--- config.mk ---
export PLATFORM = asap7
export DESIGN_NAME = din_wled_rx
export DESIGN_NICKNAME = d
export VERILOG_FILES = /design/src/rtl/din_wled_rx_pkg.sv /design/src/rtl/din_wled_rx_sync_edge.sv /design/src/rtl/din_wled_rx.sv
export SDC_FILE = /design/constraint.sdc
export NUM_CORES = 1
export LEC_CHECK = 0
export BUFFER_PORTS_ARGS = -buffer_cell BUFx2_ASAP7_75t_R
export CAP_MARGIN = 20
export CORE_AREA = 1 1 11.8 12
export CORNER = WC
export CTS_BUF_LIST = BUFx8_ASAP7_75t_R
export DETAILED_ROUTE_END_ITERATION = 10
export DIE_AREA = 0 0 12.8 13
export PLACE_DENSITY = 0.86
export SETUP_SLACK_MARGIN = 2.0
export SYNTH_ARGS = -nofsm -noshare
export SYNTH_HDL_FRONTEND = slang
export SYNTH_SLANG_ARGS = --single-unit
export TNS_END_PERCENT = 5
--- constraint.sdc ---
# times in ps, capacitances in fF
create_clock -name clk_i -period 640 [get_ports clk_i]
set_input_delay 128 -clock clk_i [delete_from_list [all_inputs] [get_ports clk_i]]
set_output_delay 128 -clock clk_i [all_outputs]
set_load 1 [all_outputs]
--- src/rtl/din_wled_rx_pkg.sv ---
// Shared definitions for the WS2812 receiver: FSM encoding and ns/us-to-cycle helpers.
// The transmitter imports the same package so both ends agree on timing math.
package din_wled_rx_pkg;

  localparam int TCNT_W = 16;

  typedef enum logic [1:0] {
    ST_SYNC = 2'd0,
    ST_LOW  = 2'd1,
    ST_HIGH = 2'd2
  } state_e;

  function automatic int ns_to_cyc(input int clk_mhz, input int t_ns);
    return (clk_mhz * t_ns) / 1000;
  endfunction

  function automatic int us_to_cyc(input int clk_mhz, input int t_us);
    return clk_mhz * t_us;
  endfunction

endpackage

--- src/rtl/din_wled_rx_sync_edge.sv ---
// Two-flop synchronizer for the asynchronous serial line, plus one history flop
// producing single-cycle rise/fall strobes aligned with the synchronized level.
module wled_sync_edge (
  input  logic clk_i,
  input  logic rst_n_i,
  input  logic d_i,
  output logic level_o,
  output logic rise_o,
  output logic fall_o
);

  logic [2:0] sr_q;

  always_ff @(posedge clk_i or negedge rst_n_i) begin
    if (!rst_n_i) sr_q <= '0;
    else          sr_q <= {sr_q[1:0], d_i};
  end

  assign level_o = sr_q[1];
  assign rise_o  = sr_q[1] & ~sr_q[2];
  assign fall_o  = ~sr_q[1] & sr_q[2];

endmodule

--- src/rtl/din_wled_rx.sv ---
// WS2812 NRZ receiver: measures high-pulse widths to decode GRB words and
// latches a per-pixel MSB vector for each colour at every reset gap.
module din_wled_rx
  import din_wled_rx_pkg::*;
#(
  parameter int CLK_MHZ     = 27,
  parameter int NUM_LEDS    = 1,
  parameter int THRESH_NS   = 625,
  parameter int MIN_HIGH_NS = 150,
  parameter int MAX_HIGH_NS = 1000,
  parameter int RESET_US    = 50
) (
  input  logic                clk_i,
  input  logic                rst_n_i,
  input  logic                wled_in_i,
  output logic [23:0]         rgb_data_o,
  output logic [7:0]          led_num_o,
  output logic                word_valid_o,
  output logic                frame_done_o,
  output logic [NUM_LEDS-1:0] green_o,
  output logic [NUM_LEDS-1:0] red_o,
  output logic [NUM_LEDS-1:0] blue_o,
  output logic                err_o
);

  localparam logic [TCNT_W-1:0] C_THRESH = TCNT_W'(ns_to_cyc(CLK_MHZ, THRESH_NS));
  localparam logic [TCNT_W-1:0] C_MIN    = TCNT_W'(ns_to_cyc(CLK_MHZ, MIN_HIGH_NS));
  localparam logic [TCNT_W-1:0] C_MAX    = TCNT_W'(ns_to_cyc(CLK_MHZ, MAX_HIGH_NS));
  localparam logic [TCNT_W-1:0] C_RESET  = TCNT_W'(us_to_cyc(CLK_MHZ, RESET_US));

  logic level, rise, fall;

  wled_sync_edge u_sync_edge (
    .clk_i   (clk_i),
    .rst_n_i (rst_n_i),
    .d_i     (wled_in_i),
    .level_o (level),
    .rise_o  (rise),
    .fall_o  (fall)
  );

  state_e              state_q, state_d;
  logic [TCNT_W-1:0]   tcnt_q;
  logic [4:0]          bit_cnt_q;
  logic [23:0]         shift_q;
  logic                word_rdy_q;
  logic [7:0]          pix_cnt_q;
  logic [NUM_LEDS-1:0] shadow_g_q, shadow_r_q, shadow_b_q;

  logic err_d, frame_d, shift_en, clr_cnt, bit_val;

  // tcnt measures time since the last synced edge: high width in HIGH, low width elsewhere
  always_ff @(posedge clk_i or negedge rst_n_i) begin
    if (!rst_n_i)              tcnt_q <= '0;
    else if (rise || fall)     tcnt_q <= '0;
    else if (tcnt_q != '1)     tcnt_q <= tcnt_q + 1'b1;
  end

  always_ff @(posedge clk_i or negedge rst_n_i) begin
    if (!rst_n_i) state_q <= ST_SYNC;
    else          state_q <= state_d;
  end

  always_comb begin
    state_d = state_q;
    case (state_q)
      ST_SYNC: if (!level && tcnt_q >= C_RESET) state_d = ST_LOW;
      ST_LOW:  if (rise) state_d = ST_HIGH;
      ST_HIGH: begin
        if (tcnt_q > C_MAX)  state_d = ST_SYNC;
        else if (fall)       state_d = (tcnt_q < C_MIN) ? ST_SYNC : ST_LOW;
      end
      default: state_d = ST_SYNC;
    endcase
  end

  always_comb begin
    err_d    = 1'b0;
    frame_d  = 1'b0;
    shift_en = 1'b0;
    clr_cnt  = 1'b0;
    bit_val  = (tcnt_q >= C_THRESH);
    case (state_q)
      ST_LOW: begin
        // equality rather than >= so the latch fires once per gap
        if (!rise && tcnt_q == C_RESET) begin
          frame_d = 1'b1;
          err_d   = (bit_cnt_q != 5'd0);
        end
      end
      ST_HIGH: begin
        if (tcnt_q > C_MAX || (fall && tcnt_q < C_MIN)) begin
          err_d   = 1'b1;
          clr_cnt = 1'b1;
        end else if (fall) begin
          shift_en = 1'b1;
        end
      end
      default: ;
    endcase
  end

  always_ff @(posedge clk_i or negedge rst_n_i) begin
    if (!rst_n_i) begin
      bit_cnt_q    <= '0;
      shift_q      <= '0;
      word_rdy_q   <= 1'b0;
      pix_cnt_q    <= '0;
      shadow_g_q   <= '0;
      shadow_r_q   <= '0;
      shadow_b_q   <= '0;
      rgb_data_o   <= '0;
      led_num_o    <= '0;
      word_valid_o <= 1'b0;
      frame_done_o <= 1'b0;
      green_o      <= '0;
      red_o        <= '0;
      blue_o       <= '0;
      err_o        <= 1'b0;
    end else begin
      err_o        <= err_d;
      frame_done_o <= frame_d;
      word_valid_o <= word_rdy_q;
      word_rdy_q   <= shift_en && (bit_cnt_q == 5'd23);

      if (clr_cnt || frame_d)  bit_cnt_q <= '0;
      else if (shift_en)       bit_cnt_q <= (bit_cnt_q == 5'd23) ? 5'd0 : bit_cnt_q + 5'd1;

      if (shift_en) shift_q <= {shift_q[22:0], bit_val};

      if (word_rdy_q) begin
        rgb_data_o <= shift_q;
        led_num_o  <= pix_cnt_q;
        for (int i = 0; i < NUM_LEDS; i++) begin
          if (pix_cnt_q == 8'(i)) begin
            shadow_g_q[i] <= shift_q[23];
            shadow_r_q[i] <= shift_q[15];
            shadow_b_q[i] <= shift_q[7];
          end
        end
      end

      if (clr_cnt || frame_d)                    pix_cnt_q <= '0;
      else if (word_rdy_q && pix_cnt_q != 8'hFF) pix_cnt_q <= pix_cnt_q + 8'd1;

      if (frame_d) begin
        green_o <= shadow_g_q;
        red_o   <= shadow_r_q;
        blue_o  <= shadow_b_q;
      end
    end
  end

endmodule

--- asap7_excerpts/config.mk ---
# From asap7/config.mk (excerpt)
# The design's config.mk overrides what is set with ?=.
export DONT_USE_CELLS          = *x1p*_ASAP7* *xp*_ASAP7*
export DONT_USE_CELLS          += SDF* ICG*
export MIN_ROUTING_LAYER       ?= M2
export MIN_CLK_ROUTING_LAYER   ?= M4
export MAX_ROUTING_LAYER       ?= M7
--- asap7_excerpts/tech.lef ---
# From asap7/lef/asap7_tech_1x_201209.lef (excerpt)
LAYER M1
  TYPE ROUTING ;
  DIRECTION VERTICAL ;
  PITCH 0.036 ;
  WIDTH 0.018 ;
END M1
LAYER M2
  TYPE ROUTING ;
  DIRECTION HORIZONTAL ;
  WIDTH 0.018 ;
  PITCH 0.045 0.036 ;
END M2
LAYER M3
  TYPE ROUTING ;
  DIRECTION VERTICAL ;
  PITCH 0.036 ;
  WIDTH 0.018 ;
END M3
LAYER M4
  TYPE ROUTING ;
  DIRECTION HORIZONTAL ;
  PITCH 0.048 ;
  WIDTH 0.024 ;
END M4
LAYER M5
  TYPE ROUTING ;
  DIRECTION VERTICAL ;
  PITCH 0.048 ;
  WIDTH 0.024 ;
END M5
LAYER M6
  TYPE ROUTING ;
  DIRECTION HORIZONTAL ;
  PITCH 0.064 ;
  WIDTH 0.032 ;
END M6
LAYER M7
  TYPE ROUTING ;
  DIRECTION VERTICAL ;
  PITCH 0.064 ;
  WIDTH 0.032 ;
  TYPE ROUTING ;
  DIRECTION VERTICAL ;
END M7
# From asap7/lef/asap7sc7p5t_28_R_1x_220121a.lef (excerpt)
SITE asap7sc7p5t
  CLASS CORE ;
  SIZE 0.054 BY 0.270 ;
END asap7sc7p5t
--- asap7_excerpts/setRC.tcl ---
# From asap7/setRC.tcl (excerpt)
# Resistance in kohm and capacitance in fF, per um of wire. Final timing uses extracted values instead.
set_layer_rc -layer M2 -resistance 4.62311E-02 -capacitance 1.84542E-01
set_layer_rc -layer M3 -resistance 3.63251E-02 -capacitance 1.53955E-01
set_layer_rc -layer M4 -resistance 2.03083E-02 -capacitance 1.89434E-01
set_layer_rc -layer M5 -resistance 1.93005E-02 -capacitance 1.71593E-01
set_layer_rc -layer M6 -resistance 1.18619E-02 -capacitance 1.76146E-01
set_layer_rc -layer M7 -resistance 1.25311E-02 -capacitance 1.47030E-01
set_wire_rc -signal -resistance 3.23151E-02 -capacitance 1.73323E-01
set_wire_rc -clock -resistance 5.13971E-02 -capacitance 1.44549E-01
--- asap7_excerpts/cells.lib ---
/* Parts of the Liberty data used for synthesis and timing (excerpt, values as in the source).
   Cells: for some kinds of gate, the type with the most total area after synthesis of run 1. It
   also covers part of the worst setup path after synthesis of run 1. Some of that path's arcs have
   their delay table, in full. Further tables are examples, with their first few index points only.
   Units and nominal conditions, the same in each file, are given once. Everything else is left out.
   */
/* asap7/lib/NLDM/asap7sc7p5t_AO_RVT_SS_nldm_211120.lib.gz */
library (asap7sc7p5t_AO_RVT_SS_nldm_211120) {
  delay_model : table_lookup;
  capacitive_load_unit (1,ff);
  leakage_power_unit : "1pW";
  time_unit : "1ps";
  voltage_unit : "1V";
  nom_temperature : 100;
  nom_voltage : 0.63;
  operating_conditions (PVT_0P63V_100C) {
    process : 1;
    temperature : 100;
    voltage : 0.63;
  }
  cell (AOI21x1_ASAP7_75t_R) {
    area : 0.11664;
    leakage_power () {
      value : 1808.77;
    }
    pin (Y) {
      direction : output;
      function : "(!A1 * !B) + (!A2 * !B)";
      max_capacitance : 23.04;
    }
    pin (A1) {
      direction : input;
      capacitance : 1.02945;
    }
    pin (A2) {
      direction : input;
      capacitance : 0.885352;
    }
    pin (B) {
      direction : input;
      capacitance : 1.06635;
    }
  }
}
/* asap7/lib/NLDM/asap7sc7p5t_INVBUF_RVT_SS_nldm_220122.lib.gz */
library (asap7sc7p5t_INVBUF_RVT_SS_nldm_211120) {
  cell (INVx1_ASAP7_75t_R) {
    area : 0.04374;
    leakage_power () {
      value : 707.158;
    }
    pin (Y) {
      direction : output;
      function : "!A";
      max_capacitance : 46.08;
    }
    pin (A) {
      direction : input;
      capacitance : 0.578766;
    }
  }
}
/* asap7/lib/NLDM/asap7sc7p5t_OA_RVT_SS_nldm_211120.lib.gz */
library (asap7sc7p5t_OA_RVT_SS_nldm_211120) {
  lu_table_template (delay_template_7x7_x1) {
    variable_1 : input_net_transition;
    variable_2 : total_output_net_capacitance;
  }
  cell (OA21x2_ASAP7_75t_R) {
    area : 0.10206;
    leakage_power () {
      value : 2495.68;
    }
    pin (Y) {
      direction : output;
      function : "(A1 * B) + (A2 * B)";
      max_capacitance : 92.16;
    }
    pin (A1) {
      direction : input;
      capacitance : 0.513005;
    }
    pin (A2) {
      direction : input;
      capacitance : 0.542924;
    }
    pin (B) {
      direction : input;
      capacitance : 0.531608;
    }
  }
  cell (OAI21x1_ASAP7_75t_R) {
    area : 0.11664;
    pin (Y) {
      direction : output;
      function : "(!A1 * !A2) + (!B)";
      max_capacitance : 46.08;
      timing () {
        related_pin : "A2";
        timing_sense : negative_unate;
        timing_type : combinational;
        cell_fall (delay_template_7x7_x1) {
          index_1 ("5, 10, 20, 40, 80, 160, 320");
          index_2 ("0.72, 1.44, 2.88, 5.76, 11.52, 23.04, 46.08");
          values ( \
            "10.9472, 14.1369, 20.4552, 33.0275, 58.1278, 108.28, 208.552", \
            "12.3579, 15.5577, 21.8697, 34.47, 59.5622, 109.704, 209.95", \
            "14.9205, 18.25, 24.5321, 37.1609, 62.2959, 112.46, 212.663", \
            "18.8855, 22.7291, 29.7873, 42.5537, 67.5374, 117.713, 217.985", \
            "24.6344, 29.6402, 38.1555, 52.697, 78.3975, 128.618, 228.891", \
            "32.2809, 39.1273, 50.472, 68.7485, 98.4103, 150.549, 250.888", \
            "42.4295, 51.7722, 67.3985, 91.4847, 128.525, 189.659, 293.727" \
          );
        }
      }
    }
    pin (A1) {
      direction : input;
      capacitance : 1.02824;
    }
    pin (A2) {
      direction : input;
      capacitance : 0.874367;
    }
    pin (B) {
      direction : input;
      capacitance : 1.16756;
    }
  }
}
/* asap7/lib/NLDM/asap7sc7p5t_SEQ_RVT_SS_nldm_220123.lib */
library (asap7sc7p5t_SEQ_RVT_SS_nldm_220123) {
  lu_table_template (delay_template_7x7) {
    variable_1 : input_net_transition;
    variable_2 : total_output_net_capacitance;
  }
  power_lut_template (passive_power_template_7x1) {
    variable_1 : input_transition_time;
  }
  cell (DFFASRHQNx1_ASAP7_75t_R) {
    area : 0.37908;
    leakage_power () {
      value : 4004.39;
    }
    pin (QN) {
      direction : output;
      function : "IQN";
      max_capacitance : 46.08;
      timing () {
        related_pin : "CLK";
        timing_sense : non_unate;
        timing_type : rising_edge;
        cell_fall (delay_template_7x7) {
          index_1 ("5, 10, 20, 40, 80, 160, 320");
          index_2 ("0.72, 1.44, 2.88, 5.76, 11.52, 23.04, 46.08");
          values ( \
            "80.3453, 89.6984, 103.894, 124.444, 157.11, 215.258, 327.35", \
            "82.1774, 91.5516, 105.75, 126.286, 158.988, 217.08, 329.112", \
            "85.879, 95.2297, 109.433, 129.978, 162.66, 220.817, 332.963", \
            "92.7843, 102.134, 116.347, 136.878, 169.595, 227.733, 339.94", \
            "103.8, 113.186, 127.4, 147.952, 180.674, 238.76, 350.848", \
            "119.48, 128.851, 143.06, 163.615, 196.357, 254.443, 366.515", \
            "141.763, 151.05, 165.217, 185.76, 218.484, 276.574, 388.898" \
          );
        }
      }
    }
    pin (CLK) {
      direction : input;
      capacitance : 0.433982;
      internal_power () {
        when : "(!D * !RESETN * !SETN * !QN)";
        rise_power (passive_power_template_7x1) {
          index_1 ("5, 10");
          values ( \
            "0.212268, 0.210696" \
          );
        }
      }
    }
    pin (D) {
      direction : input;
      capacitance : 0.527811;
    }
    pin (RESETN) {
      direction : input;
      capacitance : 0.704025;
    }
    pin (SETN) {
      direction : input;
      capacitance : 1.02641;
    }
    ff (IQN,IQNN) {
      clear : "!SETN";
      clocked_on : "CLK";
      next_state : "!D";
      preset : "!RESETN";
    }
  }
}
/* asap7/lib/NLDM/asap7sc7p5t_SIMPLE_RVT_SS_nldm_211120.lib.gz */
library (asap7sc7p5t_SIMPLE_RVT_SS_nldm_211120) {
  lu_table_template (delay_template_7x7_x1) {
    variable_1 : input_net_transition;
    variable_2 : total_output_net_capacitance;
  }
  cell (NAND2x1_ASAP7_75t_R) {
    area : 0.08748;
    leakage_power () {
      value : 1019.9;
    }
    pin (Y) {
      direction : output;
      function : "(!A) + (!B)";
      max_capacitance : 46.08;
    }
    pin (A) {
      direction : input;
      capacitance : 0.924899;
    }
    pin (B) {
      direction : input;
      capacitance : 0.924444;
    }
  }
  cell (NOR2x2_ASAP7_75t_R) {
    area : 0.1458;
    pin (Y) {
      direction : output;
      function : "(!A * !B)";
      max_capacitance : 92.16;
      timing () {
        related_pin : "A";
        timing_sense : negative_unate;
        timing_type : combinational;
        cell_rise (delay_template_7x7_x1) {
          index_1 ("5, 10, 20, 40, 80, 160, 320");
          index_2 ("1.44, 2.88, 5.76, 11.52, 23.04, 46.08, 92.16");
          values ( \
            "13.8125, 18.4854, 27.7118, 46.0652, 82.7223, 156.005, 302.514", \
            "15.4182, 20.1236, 29.3845, 47.7705, 84.4454, 157.737, 304.25", \
            "18.1916, 22.9273, 32.2233, 50.6176, 87.362, 160.612, 307.13", \
            "21.93, 27.5243, 37.4009, 55.7783, 92.4394, 165.945, 312.416", \
            "26.4577, 33.5723, 45.5612, 66.0357, 102.86, 176.222, 322.419", \
            "30.943, 40.4362, 55.9576, 81.1861, 122.579, 196.079, 342.571", \
            "34.2007, 47.1207, 68.312, 101.041, 152.147, 235.836, 381.872" \
          );
        }
      }
    }
    pin (A) {
      direction : input;
      capacitance : 1.81013;
    }
    pin (B) {
      direction : input;
      capacitance : 1.92722;
    }
  }
}
* Use of the excerpt's cells after synthesis of run 1 *
instances and area
  cell              number  area of all instances (sq um)
  DFFASRHQNx1       100     37.908
  OA21x2            41      4.184
  AOI21x1           31      3.616
  NAND2x1           40      3.499
  INVx1             64      2.799
  OAI21x1           12      1.400
  NOR2x2            1       0.146
  other types (23)  167     16.811
  all cells         456     70.363

* Worst setup path after synthesis of run 1, arc by arc *
Ideal clock, no wire load.

start of the path
  path kind = reg-to-reg
  launch clock arrival = 0.0 ps

arcs
  cell         pins       edges         input slew (ps)  fanout  output load (fF)  arc delay (ps)  output arrival (ps)
  DFFASRHQNx1  CLK to QN  rise to fall  0.0              1       1.12              83.7            83.7
  BUFx6f       A to Y     fall to fall  40.5             7       5.10              38.4            122.1
  OR5x1        C to Y     fall to fall  16.6             1       0.59              68.2            190.3
  BUFx3        A to Y     fall to fall  25.2             8       4.42              38.3            228.6
  OR5x1        D to Y     fall to fall  22.3             1       1.12              76.9            305.5
  BUFx6f       A to Y     fall to fall  30.9             5       5.11              35.2            340.7
  NOR2x2       A to Y     fall to rise  16.3             10      6.77              34.4            375.1
  OAI21x1      A2 to Y    rise to fall  57.9             1       0.36              19.3            394.4
  OA211x2      B to Y     fall to fall  23.9             1       1.12              57.5            451.9
  BUFx6f       A to Y     fall to fall  22.9             1       0.52              27.0            479.0

end of the path
  arrival time = 479.0 ps
  required time = 629.4 ps
  setup slack = 150.5 ps

==> results.sh, run 1 <==
export IMPL_vias_per_cell=6.62
export IMPL_p_leak_nw=879
export IMPL_final_cell_count_no_fill=661
export IMPL_maxCapViolCount=0
export IMPL_rsz0062_at_grt="no"
export IMPL_io_buffers=40
export IMPL_cp_required_ps=689
export IMPL_setup_viol=0
export IMPL_final_cell_area_sq_um=79.8
export IMPL_clkTransAtPathRegs_ps=30
export IMPL_power_density_mw_per_mm2=2340
export IMPL_syn_area_per_cell_sq_um=0.154
export IMPL_gp_congestion=0.511
export IMPL_h_tree_depth=3
export IMPL_worst_setup_path_start_kind="register"
export IMPL_overflow=0
export IMPL_grt_pass1_vias=4067
export IMPL_yosysWarnings=1
export IMPL_cts_hold_fix_buffers=0
export IMPL_clk_latency_ps=79
export IMPL_drt_wl_total_um=1070
export IMPL_async_reset_ff_share_pct=100
export IMPL_clockRootBuffer="BUFx8"
export IMPL_yosysSeqAreaShare_pct=53.9
export IMPL_mappedNetlistArea_sq_um=70.4
export IMPL_final_cell_mix="DFFASRHQNx1 (100), TIEHIx1 (100), INVx1 (64)"
export IMPL_numClockSinks=100
export IMPL_slew_violations=0
export IMPL_postCtsResizedCells=0
export IMPL_fin_crit_sh_pct=83.2
export IMPL_final_setup_skew_ps=6.11
export IMPL_synth_seq_cells=100
export IMPL_dp_hpwl_um=764
export IMPL_critPathMaxFanout=19
export IMPL_fmax_mhz=1880
export IMPL_core_area_sq_um=116
export IMPL_worstSetupPathType="register to register"
export IMPL_dieArea_sq_um=166
export IMPL_fin_crit_ps=532
export IMPL_routed_via_count=4379
export IMPL_cts_tree="done"
export IMPL_antennaDiodeCount=0
export IMPL_num_rows=40
export IMPL_postCtsSetupBuffers=0
export IMPL_die_w_um=12.8
export IMPL_start_util_pct=60.6
export IMPL_pin_count=41
export IMPL_dp_cells=645
export IMPL_drive_gt1_share_pct=27.5
export IMPL_cts_buffers_inserted=9
export IMPL_worst_pin_slew_ps=255
export IMPL_firstDrtPassIters=3
export IMPL_final_nets=579
export IMPL_dpl_cell_area_sq_um=77.4
export IMPL_run_status="completed"
export IMPL_setup_tns_ps=0
export IMPL_grt_pass1_wl_um=1850
export IMPL_clk_path_buf_depth=2
export IMPL_synth_cells=456
export IMPL_wl_m3_um=572
export IMPL_m4WireLength_um=83
export IMPL_grt_total_usage_pct=8.26
export IMPL_hold_viol=0
export IMPL_fp_dieH_um=13
export IMPL_synthDistinctLibCells=30
export IMPL_top_layer="M5"
export IMPL_relSlewSlack_pct=20.4
export IMPL_grt_max_degree=68
export IMPL_whs_path_depth=1
export IMPL_hp_class="primary input to register"
export IMPL_arrival_ps=581
export IMPL_r2r_worst_path_cells=5
export IMPL_wl_per_cell_um=1.62
export IMPL_m2Wirelength_um=391
export IMPL_remaining_drc_errors=0
export IMPL_drt_iter0_drc=74
export IMPL_synthToLayoutAreaGrowth_pct=13.4
export IMPL_ant_nets=0
export IMPL_synth_flop_cell="DFFASRHQNx1"
export IMPL_peakVddDrop_mv=1.66
export IMPL_end_kind="register"
==> metal layers <==
metal,vias up,track usage (%)
M6,0,0
M4,32,1.72
M5,0,2.59
M1,1632,-
M3,247,17.5
M2,2468,18.6
M7,-,0
==> cell type report <==
type | count | area, sq um
clock buffer | 10 | 1.75
clock inverter | 6 | 0.671
fill | 557 | 36.2
inverter | 64 | 2.83
multi-input combinational | 257 | 26.6
sequential | 100 | 37.9
tap | 80 | 2.33
tie | 100 | 4.37
timing repair buffer | 44 | 3.37
==> report_power, final <==
part / switching (mW) / total (mW) / internal (mW)
Sequential: 0.00120 / 0.0820 / 0.0806
Combinational: 0.00863 / 0.0112 / 0.00194
Clock: 0.0485 / 0.0933 / 0.0448
==> registers in the layout (all words and copies together), names as in the netlist <==
signal	cells
frame_done_o	1
pix_cnt_q	8
word_valid_o	1
led_num_o	8
shadow_g_q	1
shadow_b_q	1
u_sync_edge.sr_q	3
green_o	1
red_o	1
rgb_data_o	24
shift_q	24
blue_o	1
tcnt_q	16
state_q	2
bit_cnt_q	5
word_rdy_q	1
err_o	1
shadow_r_q	1
==> logic make-up (layout without fill, tap and decap cells) <==
logic type / after synthesis / after routing / synth area share [%]
buf+inv: 98 / 124 / 8.27
xor+xnor: 9 / 9 / 2.05
simple gates: 139 / 139 / 18.8
flops: 100 / 100 / 53.9
other cells: 1 / 100 / 0.0622
compound gates: 109 / 109 / 16.9
==> cells in the mapped netlist, types with 6 or more instances <==
master       number  area [sq um]
AND4x1           15          1.53
OR2x2             7         0.612
BUFx2            21          1.53
OA21x2           41          4.18
OR3x1            11         0.962
OA211x2          12          1.40
BUFx3             7         0.612
NAND2x1          40          3.50
AND2x2           29          2.54
DFFASRHQNx1     100          37.9
AOI21x1          31          3.62
AO21x1            9         0.787
INVx1            64          2.80
AND3x1           11         0.962
OAI21x1          12          1.40
XOR2x2            6         0.962
BUFx6f            6         0.875
==> path summary, 6_finish.rpt <==
check | startpoint | endpoint | slack (ps)
max in group asynchronous | rst_n_i | tcnt_q[4] | 391
setup reg to reg | tcnt_q[0] | tcnt_q[7] | 108
hold reg to reg | u_sync_edge.sr_q[0] | u_sync_edge.sr_q[1] | 67
min in group asynchronous | rst_n_i | rgb_data_o[12] | 98
setup / recovery | tcnt_q[0] | tcnt_q[7] | 108
hold / removal | wled_in_i | u_sync_edge.sr_q[0] | 46
==> critical path: stages, from the launching register on <==
cell	delay, ps
DFFASRHQNx1	124
OR5x1	107
OR5x1	116
NOR2x2	72
OR3x1	45
AND3x1	35
==> through the flow <==
step	utilization [%]	setup WS (ps)	total power, mW	hold slack, ps
after floorplan	-	150	0.0921	67.2
after global placement	66.7	120	0.0949	67.4
after detailed placement	66.7	114	0.0951	67.6
after CTS	68.8	111	0.187	47.1
after global routing	68.8	95.3	0.192	43.5
final	68.8	108	0.187	46.4
(Power assumes the default switching activity.)
==> run 2, diff against run 1 <==
--- a/config.mk
+++ b/config.mk
@@ -7,12 +7,12 @@
 export LEC_CHECK = 0
 export BUFFER_PORTS_ARGS = -buffer_cell BUFx2_ASAP7_75t_R
 export CAP_MARGIN = 20
-export CORE_AREA = 1 1 11.8 12
+export CORE_AREA = 1 1 12.4 12.6
 export CORNER = WC
 export CTS_BUF_LIST = BUFx8_ASAP7_75t_R
 export DETAILED_ROUTE_END_ITERATION = 10
-export DIE_AREA = 0 0 12.8 13
-export PLACE_DENSITY = 0.86
+export DIE_AREA = 0 0 13.4 13.6
+export PLACE_DENSITY = 0.82
 export SETUP_SLACK_MARGIN = 2.0
 export SYNTH_ARGS = -nofsm -noshare
 export SYNTH_HDL_FRONTEND = slang
==> constraint.sdc (replaced) <==
# times in ps, capacitances in fF
create_clock -name clk_i -period 431 [get_ports clk_i]
set_input_delay 86.2 -clock clk_i [delete_from_list [all_inputs] [get_ports clk_i]]
set_output_delay 86.2 -clock clk_i [all_outputs]
set_load 1 [all_outputs]
==> run 2 against run 1 <==
The run now ends with negative setup slack unresolved; critical path depth unchanged; maximum frequency increased by 23%; design area rose by 4.8%; hold slack lost 41 ps; via count increased by 3.7%; total power increased by 51%; first-iteration DRC count grew 74%; global-route usage is essentially flat; sequential power up 48%.
==> results.sh, run 2 (same netlist as run 1, synthesis figures left out) <==
export IMPL_numClockSinks=100
export IMPL_grt_max_degree=55
export IMPL_wl_per_cell_um=1.64
export IMPL_fp_dieH_um=13.6
export IMPL_total_power_mw=0.281
export IMPL_fmax_mhz=2320
export IMPL_fin_crit_sh_pct=100
export IMPL_grt_pass1_vias=4167
export IMPL_dp_hpwl_um=833
export IMPL_rrSetupSlack_ps=-0.8
export IMPL_reg_largest_list="rgb_data_o (24), shift_q (24), tcnt_q (16)"
export IMPL_final_setup_skew_ps=5.54
export IMPL_r2r_start="tcnt_q[7]"
export IMPL_start_util_pct=54.7
export IMPL_drt_wl_total_um=1160
export IMPL_run_status="finished with violations"
export IMPL_pin_count=41
export IMPL_peakVddDrop_mv=1.92
export IMPL_worstSetupPathType="register to register"
export IMPL_synthToLayoutAreaGrowth_pct=18.9
export IMPL_cp_slowest_cell="DFFASRHQNx1"
export IMPL_worst_setup_path_start_kind="register"
export IMPL_clk_path_buf_depth=2
export IMPL_hold_end="u_sync_edge.sr_q[0]"
export IMPL_cp_required_ps=501
export IMPL_arrival_ps=502
export IMPL_setup_tns_ps=-0.811
export IMPL_p_leak_nw=969
export IMPL_layout_setup_ws_ps=-0.811
export IMPL_remaining_drc_errors=0
export IMPL_clk_latency_ps=80
export IMPL_violations="negative setup slack"
export IMPL_gp_congestion=0.518
export IMPL_ant_nets=0
export IMPL_grt_pass1_wl_um=1960
export IMPL_firstDrtPassIters=3
export IMPL_drive_gt1_share_pct=32.9
export IMPL_clockRootBuffer="BUFx8"
export IMPL_h_tree_depth=3
export IMPL_cts_buffers_inserted=9
export IMPL_core_area_sq_um=129
export IMPL_nFillCells=624
export IMPL_num_rows=42
export IMPL_critPathMaxStageDelay_ps=113
export IMPL_final_cell_count_no_fill=707
export IMPL_cts_tree="done"
export IMPL_final_cell_mix="DFFASRHQNx1 (100), TIEHIx1 (100), BUFx2 (70)"
export IMPL_dpl_cell_area_sq_um=80.8
export IMPL_fin_crit_ps=432
export IMPL_overflow=0
export IMPL_power_density_mw_per_mm2=3360
export IMPL_end_kind="register"
export IMPL_utilization_pct=65.1
export IMPL_dieArea_sq_um=182
export IMPL_hp_class="primary input to register"
export IMPL_final_nets=621
export IMPL_grt_total_usage_pct=8.24
export IMPL_relSlewSlack_pct=49.0
export IMPL_critPathMaxFanout=5
export IMPL_rr_endpoint="tcnt_q[14]"
export IMPL_routed_via_count=4539
export IMPL_rsz0062_at_grt="yes"
export IMPL_maxCapViolCount=0
export IMPL_hold_viol=0
export IMPL_vias_per_cell=6.42
export IMPL_path_cells="OR4x1 > OR5x1 > BUFx3 > OR3x1 > OA211x2"
export IMPL_slew_violations=0
export IMPL_drt_iter0_drc=129
export IMPL_cts_hold_fix_buffers=0
export IMPL_dp_cells=689
export IMPL_clkTransAtPathRegs_ps=29
export IMPL_die_w_um=13.4
export IMPL_final_cell_area_sq_um=83.7
export IMPL_worstHoldStart="wled_in_i"
export IMPL_r2r_worst_path_cells=5
export IMPL_io_buffers=40
export IMPL_worst_pin_slew_ps=163
export IMPL_setup_viol=1
export IMPL_antennaDiodeCount=0
export IMPL_whs_path_depth=1
run 2: cell type report:
class                   instances  area (sq um)  share of cell area, %
repair buffers                 85          6.75                   8.07
well taps                      84          2.45                   2.93
clock inverters                 7         0.846                   1.01
tie cells                     100          4.37                   5.23
inverters                      64          2.84                   3.40
multi-input cells             258          26.9                   32.2
flip-flops and latches        100          37.9                   45.3
clock buffers                   9          1.57                   1.88
run 2: worst max-delay path by stage:
stage	from	to
detailed placement	tcnt_q[7]	tcnt_q[14]
finish	tcnt_q[7]	tcnt_q[14]
CTS	tcnt_q[4]	tcnt_q[14]
global route	tcnt_q[7]	tcnt_q[14]
global placement	tcnt_q[7]	tcnt_q[14]
floorplan	tcnt_q[0]	tcnt_q[5]
run 2: critical path, delay by kind of cell (launching register included):
family | cells | cell delay [ps]
simple gates | 3 | 215
buf+inv | 1 | 44
flops | 1 | 113
compound gates | 1 | 51
run 2: report_power, final:
group | switching [mW] | leakage, nW | internal, mW
clock network | 0.0778 | 39.8 | 0.0629
registers | 0.000800 | 182 | 0.120
logic | 0.0147 | 747 | 0.00443
total | 0.0932 | 969 | 0.187
run 2: timing repair:
action                                  CTS  global route
gates resized for setup                   3             4
cloned                                    1             0
endpoints found under the setup margin   11            38
setup buffers                             0             1
pin swaps                                 2             9
run 2: metal layers:
layer  global-route usage [%]  up-vias  wire length, um
M2                       18.2     2521              406
M5                       2.92        2               32
M3                       17.2      267              605
M6                          0        0                0
M4                       2.07       31              114
M1                          -     1718                -
M7                          0        -                0
run 2: per-stage QoR:
step           setup slack, ps  hold WS (ps)
6_report                -0.811          5.73
5_1_grt                  -7.60         0.886
4_1_cts                  -1.26          3.37
3_5_place_dp             -2.73          68.6
3_3_place_gp              1.72          67.5
2_1_floorplan            -53.4          58.0
==> run 3, diff against run 2 <==
--- a/config.mk
+++ b/config.mk
@@ -7,14 +7,16 @@
 export LEC_CHECK = 0
 export BUFFER_PORTS_ARGS = -buffer_cell BUFx2_ASAP7_75t_R
 export CAP_MARGIN = 20
-export CORE_AREA = 1 1 12.4 12.6
+export CORE_AREA = 1 1 12.3 12.5
 export CORNER = WC
 export CTS_BUF_LIST = BUFx8_ASAP7_75t_R
 export DETAILED_ROUTE_END_ITERATION = 10
-export DIE_AREA = 0 0 13.4 13.6
-export PLACE_DENSITY = 0.82
+export DIE_AREA = 0 0 13.3 13.5
+export PLACE_DENSITY = 0.83
 export SETUP_SLACK_MARGIN = 2.0
 export SYNTH_ARGS = -nofsm -noshare
 export SYNTH_HDL_FRONTEND = slang
+export SYNTH_HIERARCHICAL = 1
+export SYNTH_MINIMUM_KEEP_SIZE = 0
 export SYNTH_SLANG_ARGS = --single-unit
 export TNS_END_PERCENT = 5
==> run 3 against run 2 <==
Combinational power up 6%; via count increased by 1.2%; synthesized area down 0.37%; the run still ends with negative setup slack unresolved; critical endpoint is now shift_q[13]; hold slack gained 0.83 ps.
==> results.sh, run 3 <==
export IMPL_drt_wl_total_um=1130
export IMPL_dp_hpwl_um=837
export IMPL_hp_class="primary input to register"
export IMPL_io_buffers=40
export IMPL_synthDistinctLibCells=34
export IMPL_arrival_ps=484
export IMPL_clk_path_buf_depth=2
export IMPL_critPathTopFamily="simple AND/OR/NAND/NOR gates"
export IMPL_cts_hold_fix_buffers=0
export IMPL_final_nets=641
export IMPL_fin_crit_ps=434
export IMPL_clockRootBuffer="BUFx8"
export IMPL_cts_tree="done"
export IMPL_numClockSinks=100
export IMPL_worst_pin_slew_ps=169
export IMPL_num_rows=42
export IMPL_clkPwrFrac_pct=50.0
export IMPL_r2r_worst_path_cells=7
export IMPL_synth_seq_cells=100
export IMPL_final_setup_skew_ps=4.68
export IMPL_postCtsSetupBuffers=0
export IMPL_rsz0062_at_grt="yes"
export IMPL_violations="negative setup slack"
export IMPL_pre_cts_slack_ps=-4.22
export IMPL_worstSetupPathType="register to register"
export IMPL_holdWs_ps=6.55
export IMPL_total_power_mw=0.283
export IMPL_drive_gt1_share_pct=32.8
export IMPL_critical_path_buf_inv_count=2
export IMPL_h_tree_depth=3
export IMPL_p_leak_nw=980
export IMPL_grt_pass1_vias=4297
export IMPL_setup_viol=11
export IMPL_reg_largest_list="rgb_data_o (24), shift_q (24), tcnt_q (16)"
export IMPL_peakVddDrop_mv=3.31
export IMPL_synth_flop_cell="DFFASRHQNx1"
export IMPL_pin_count=41
export IMPL_firstDrtPassIters=4
export IMPL_yosysWarnings=33
export IMPL_core_area_sq_um=127
export IMPL_cp_slowest_cell="DFFASRHQNx1"
export IMPL_layout_setup_ws_ps=-3.43
export IMPL_nFillCells=603
export IMPL_dp_cells=711
export IMPL_switching_share_pct=30.4
export IMPL_yosysSeqAreaShare_pct=54.1
export IMPL_worst_setup_path_start_kind="register"
export IMPL_relSlewSlack_pct=47.3
export IMPL_hold_viol=0
export IMPL_start_util_pct=55.0
export IMPL_cp_num_cells=7
export IMPL_grt_pass1_wl_um=1910
export IMPL_m3_usage_pct=16.8
export IMPL_async_reset_ff_share_pct=100
export IMPL_power_frac_comb_pct=7.4
export IMPL_path_cells="BUFx3 > AND5x1 > AND2x2 > NAND3x1 > BUFx6f > NAND2x1 > OA21x2"
export IMPL_syn_area_per_cell_sq_um=0.150
export IMPL_overflow=0
export IMPL_fin_crit_sh_pct=101
export IMPL_setup_tns_ps=-20.2
export IMPL_m4WireLength_um=97
export IMPL_routed_via_count=4594
export IMPL_rr_endpoint="shift_q[13]"
export IMPL_end_kind="register"
export IMPL_wl_m3_um=593
export IMPL_yosys_cell_count_top_type="DFFASRHQNx1"
export IMPL_fp_dieH_um=13.5
export IMPL_dieArea_sq_um=180
export IMPL_critPathMaxFanout=24
export IMPL_synth_cells=468
export IMPL_critPathMaxStageDelay_ps=89
export IMPL_m2Wirelength_um=403
export IMPL_final_cell_area_sq_um=83.9
export IMPL_crit_start="tcnt_q[7]"
export IMPL_ant_nets=0
export IMPL_intPower_mw=0.196
export IMPL_synth_area_leaders="DFFASRHQNx1 (54%), OA21x2 (9.3%), NAND2x1 (7.9%), INVx1 (4.8%), BUFx2 (2.5%)"
export IMPL_final_cell_count_no_fill=727
export IMPL_rrSetupSlack_ps=-3
export IMPL_p_switching_mw=0.0862
export IMPL_cp_required_ps=480
export IMPL_drt_iter0_drc=102
export IMPL_vias_per_cell=6.32
export IMPL_mappedNetlistArea_sq_um=70.1
export IMPL_grt_total_usage_pct=8.04
export IMPL_r2r_start="tcnt_q[7]"
export IMPL_seqPwrFrac_pct=42.6
export IMPL_slew_violations=0
export IMPL_remaining_drc_errors=0
export IMPL_run_status="finished with violations"
export IMPL_antennaDiodeCount=0
export IMPL_power_density_mw_per_mm2=3380
export IMPL_dpl_cell_area_sq_um=81.4
export IMPL_clk_latency_ps=78
export IMPL_grt_busiest_layer="M2"
export IMPL_m4_usage_pct=1.96
export IMPL_grt_max_degree=46
export IMPL_final_cell_mix="DFFASRHQNx1 (100), TIEHIx1 (100), INVx1 (78), BUFx2 (78), OA21x2 (64)"
export IMPL_synth_common_cells="DFFASRHQNx1 (100), INVx1 (77), OA21x2 (64)"
export IMPL_synthToLayoutAreaGrowth_pct=19.7
export IMPL_clkTransAtPathRegs_ps=27
export IMPL_endpoint="shift_q[13]"
export IMPL_cts_buffers_inserted=9
export IMPL_utilization_pct=65.9
export IMPL_wl_per_cell_um=1.56
export IMPL_fmax_mhz=2300
export IMPL_synth_top_area_share_pct=54.1
export IMPL_synth_largest_area_cell="DFFASRHQNx1"
export IMPL_die_w_um=13.3
export IMPL_gr_usage_m2_pct=17.4
export IMPL_maxCapViolCount=0
export IMPL_gp_congestion=0.560
## run 3: changes by cell type after synthesis, sizes merged, moves of 4 or more
cell and change:
NOR2 +4, NAND2 +23, AND4 -6, OA21 +23
BUF -5, AOI21 -25, AND3 +6, INV +14
AND2 -17, OA211 -5
## run 3: cells by family (layout without fill, tap and decap cells)
family	count (synthesis)	count (layout)	share of synthesized area, %
simple gates	149	149	20.1
compound gates	102	102	15.6
other cells	2	100	0.125
buf+inv	107	184	8.34
flops	100	100	54.1
xor+xnor	8	8	1.83
## run 3: area by class of cell
class	instances	area (sq um)	area share, %
clock inverters	5	0.335	0.400
inverters	78	3.47	4.14
well taps	84	2.45	2.92
flip-flops and latches	100	37.9	45.2
clock buffers	11	1.92	2.29
multi-input cells	259	26.5	31.6
tie cells	100	4.37	5.21
repair buffers	90	6.95	8.29
## run 3: per-layer routing
metal	vias up	part of all wire, %
M7	-	0
M3	254	52
M6	0	0
M4	38	8.6
M5	0	3.3
M1	1748	-
M2	2554	36
## run 3: how the worst min path moves through the flow
stage | start | end | slack, ps | cells past startpoint
floorplan | rst_n_i | bit_cnt_q[0] | 58 | 0
global placement | u_sync_edge/sr_q[0] | u_sync_edge/sr_q[1] | 68 | 1
detailed placement | u_sync_edge/sr_q[0] | u_sync_edge/sr_q[1] | 68 | 1
CTS | wled_in_i | u_sync_edge/sr_q[0] | 5 | 1
global route | wled_in_i | u_sync_edge/sr_q[0] | 2 | 1
finish | wled_in_i | u_sync_edge/sr_q[0] | 7 | 1
## run 3: power groups by stage
stage / Sequential (mW) / Combinational, mW / Clock [mW]
3_3_place_gp: 0.124 / 0.0204 / 0
4_1_cts: 0.121 / 0.0206 / 0.143
3_5_place_dp: 0.124 / 0.0206 / 0
5_1_grt: 0.121 / 0.0224 / 0.149
6_report: 0.121 / 0.0210 / 0.142
2_1_floorplan: 0.125 / 0.0129 / 0
## run 3: repair_timing
item / in CTS / in global routing
pin swaps: 1 / 3
gates resized for setup: 3 / 5
endpoints found under the setup margin: 14 / 40
endpoints found under the hold margin: 0 / 0
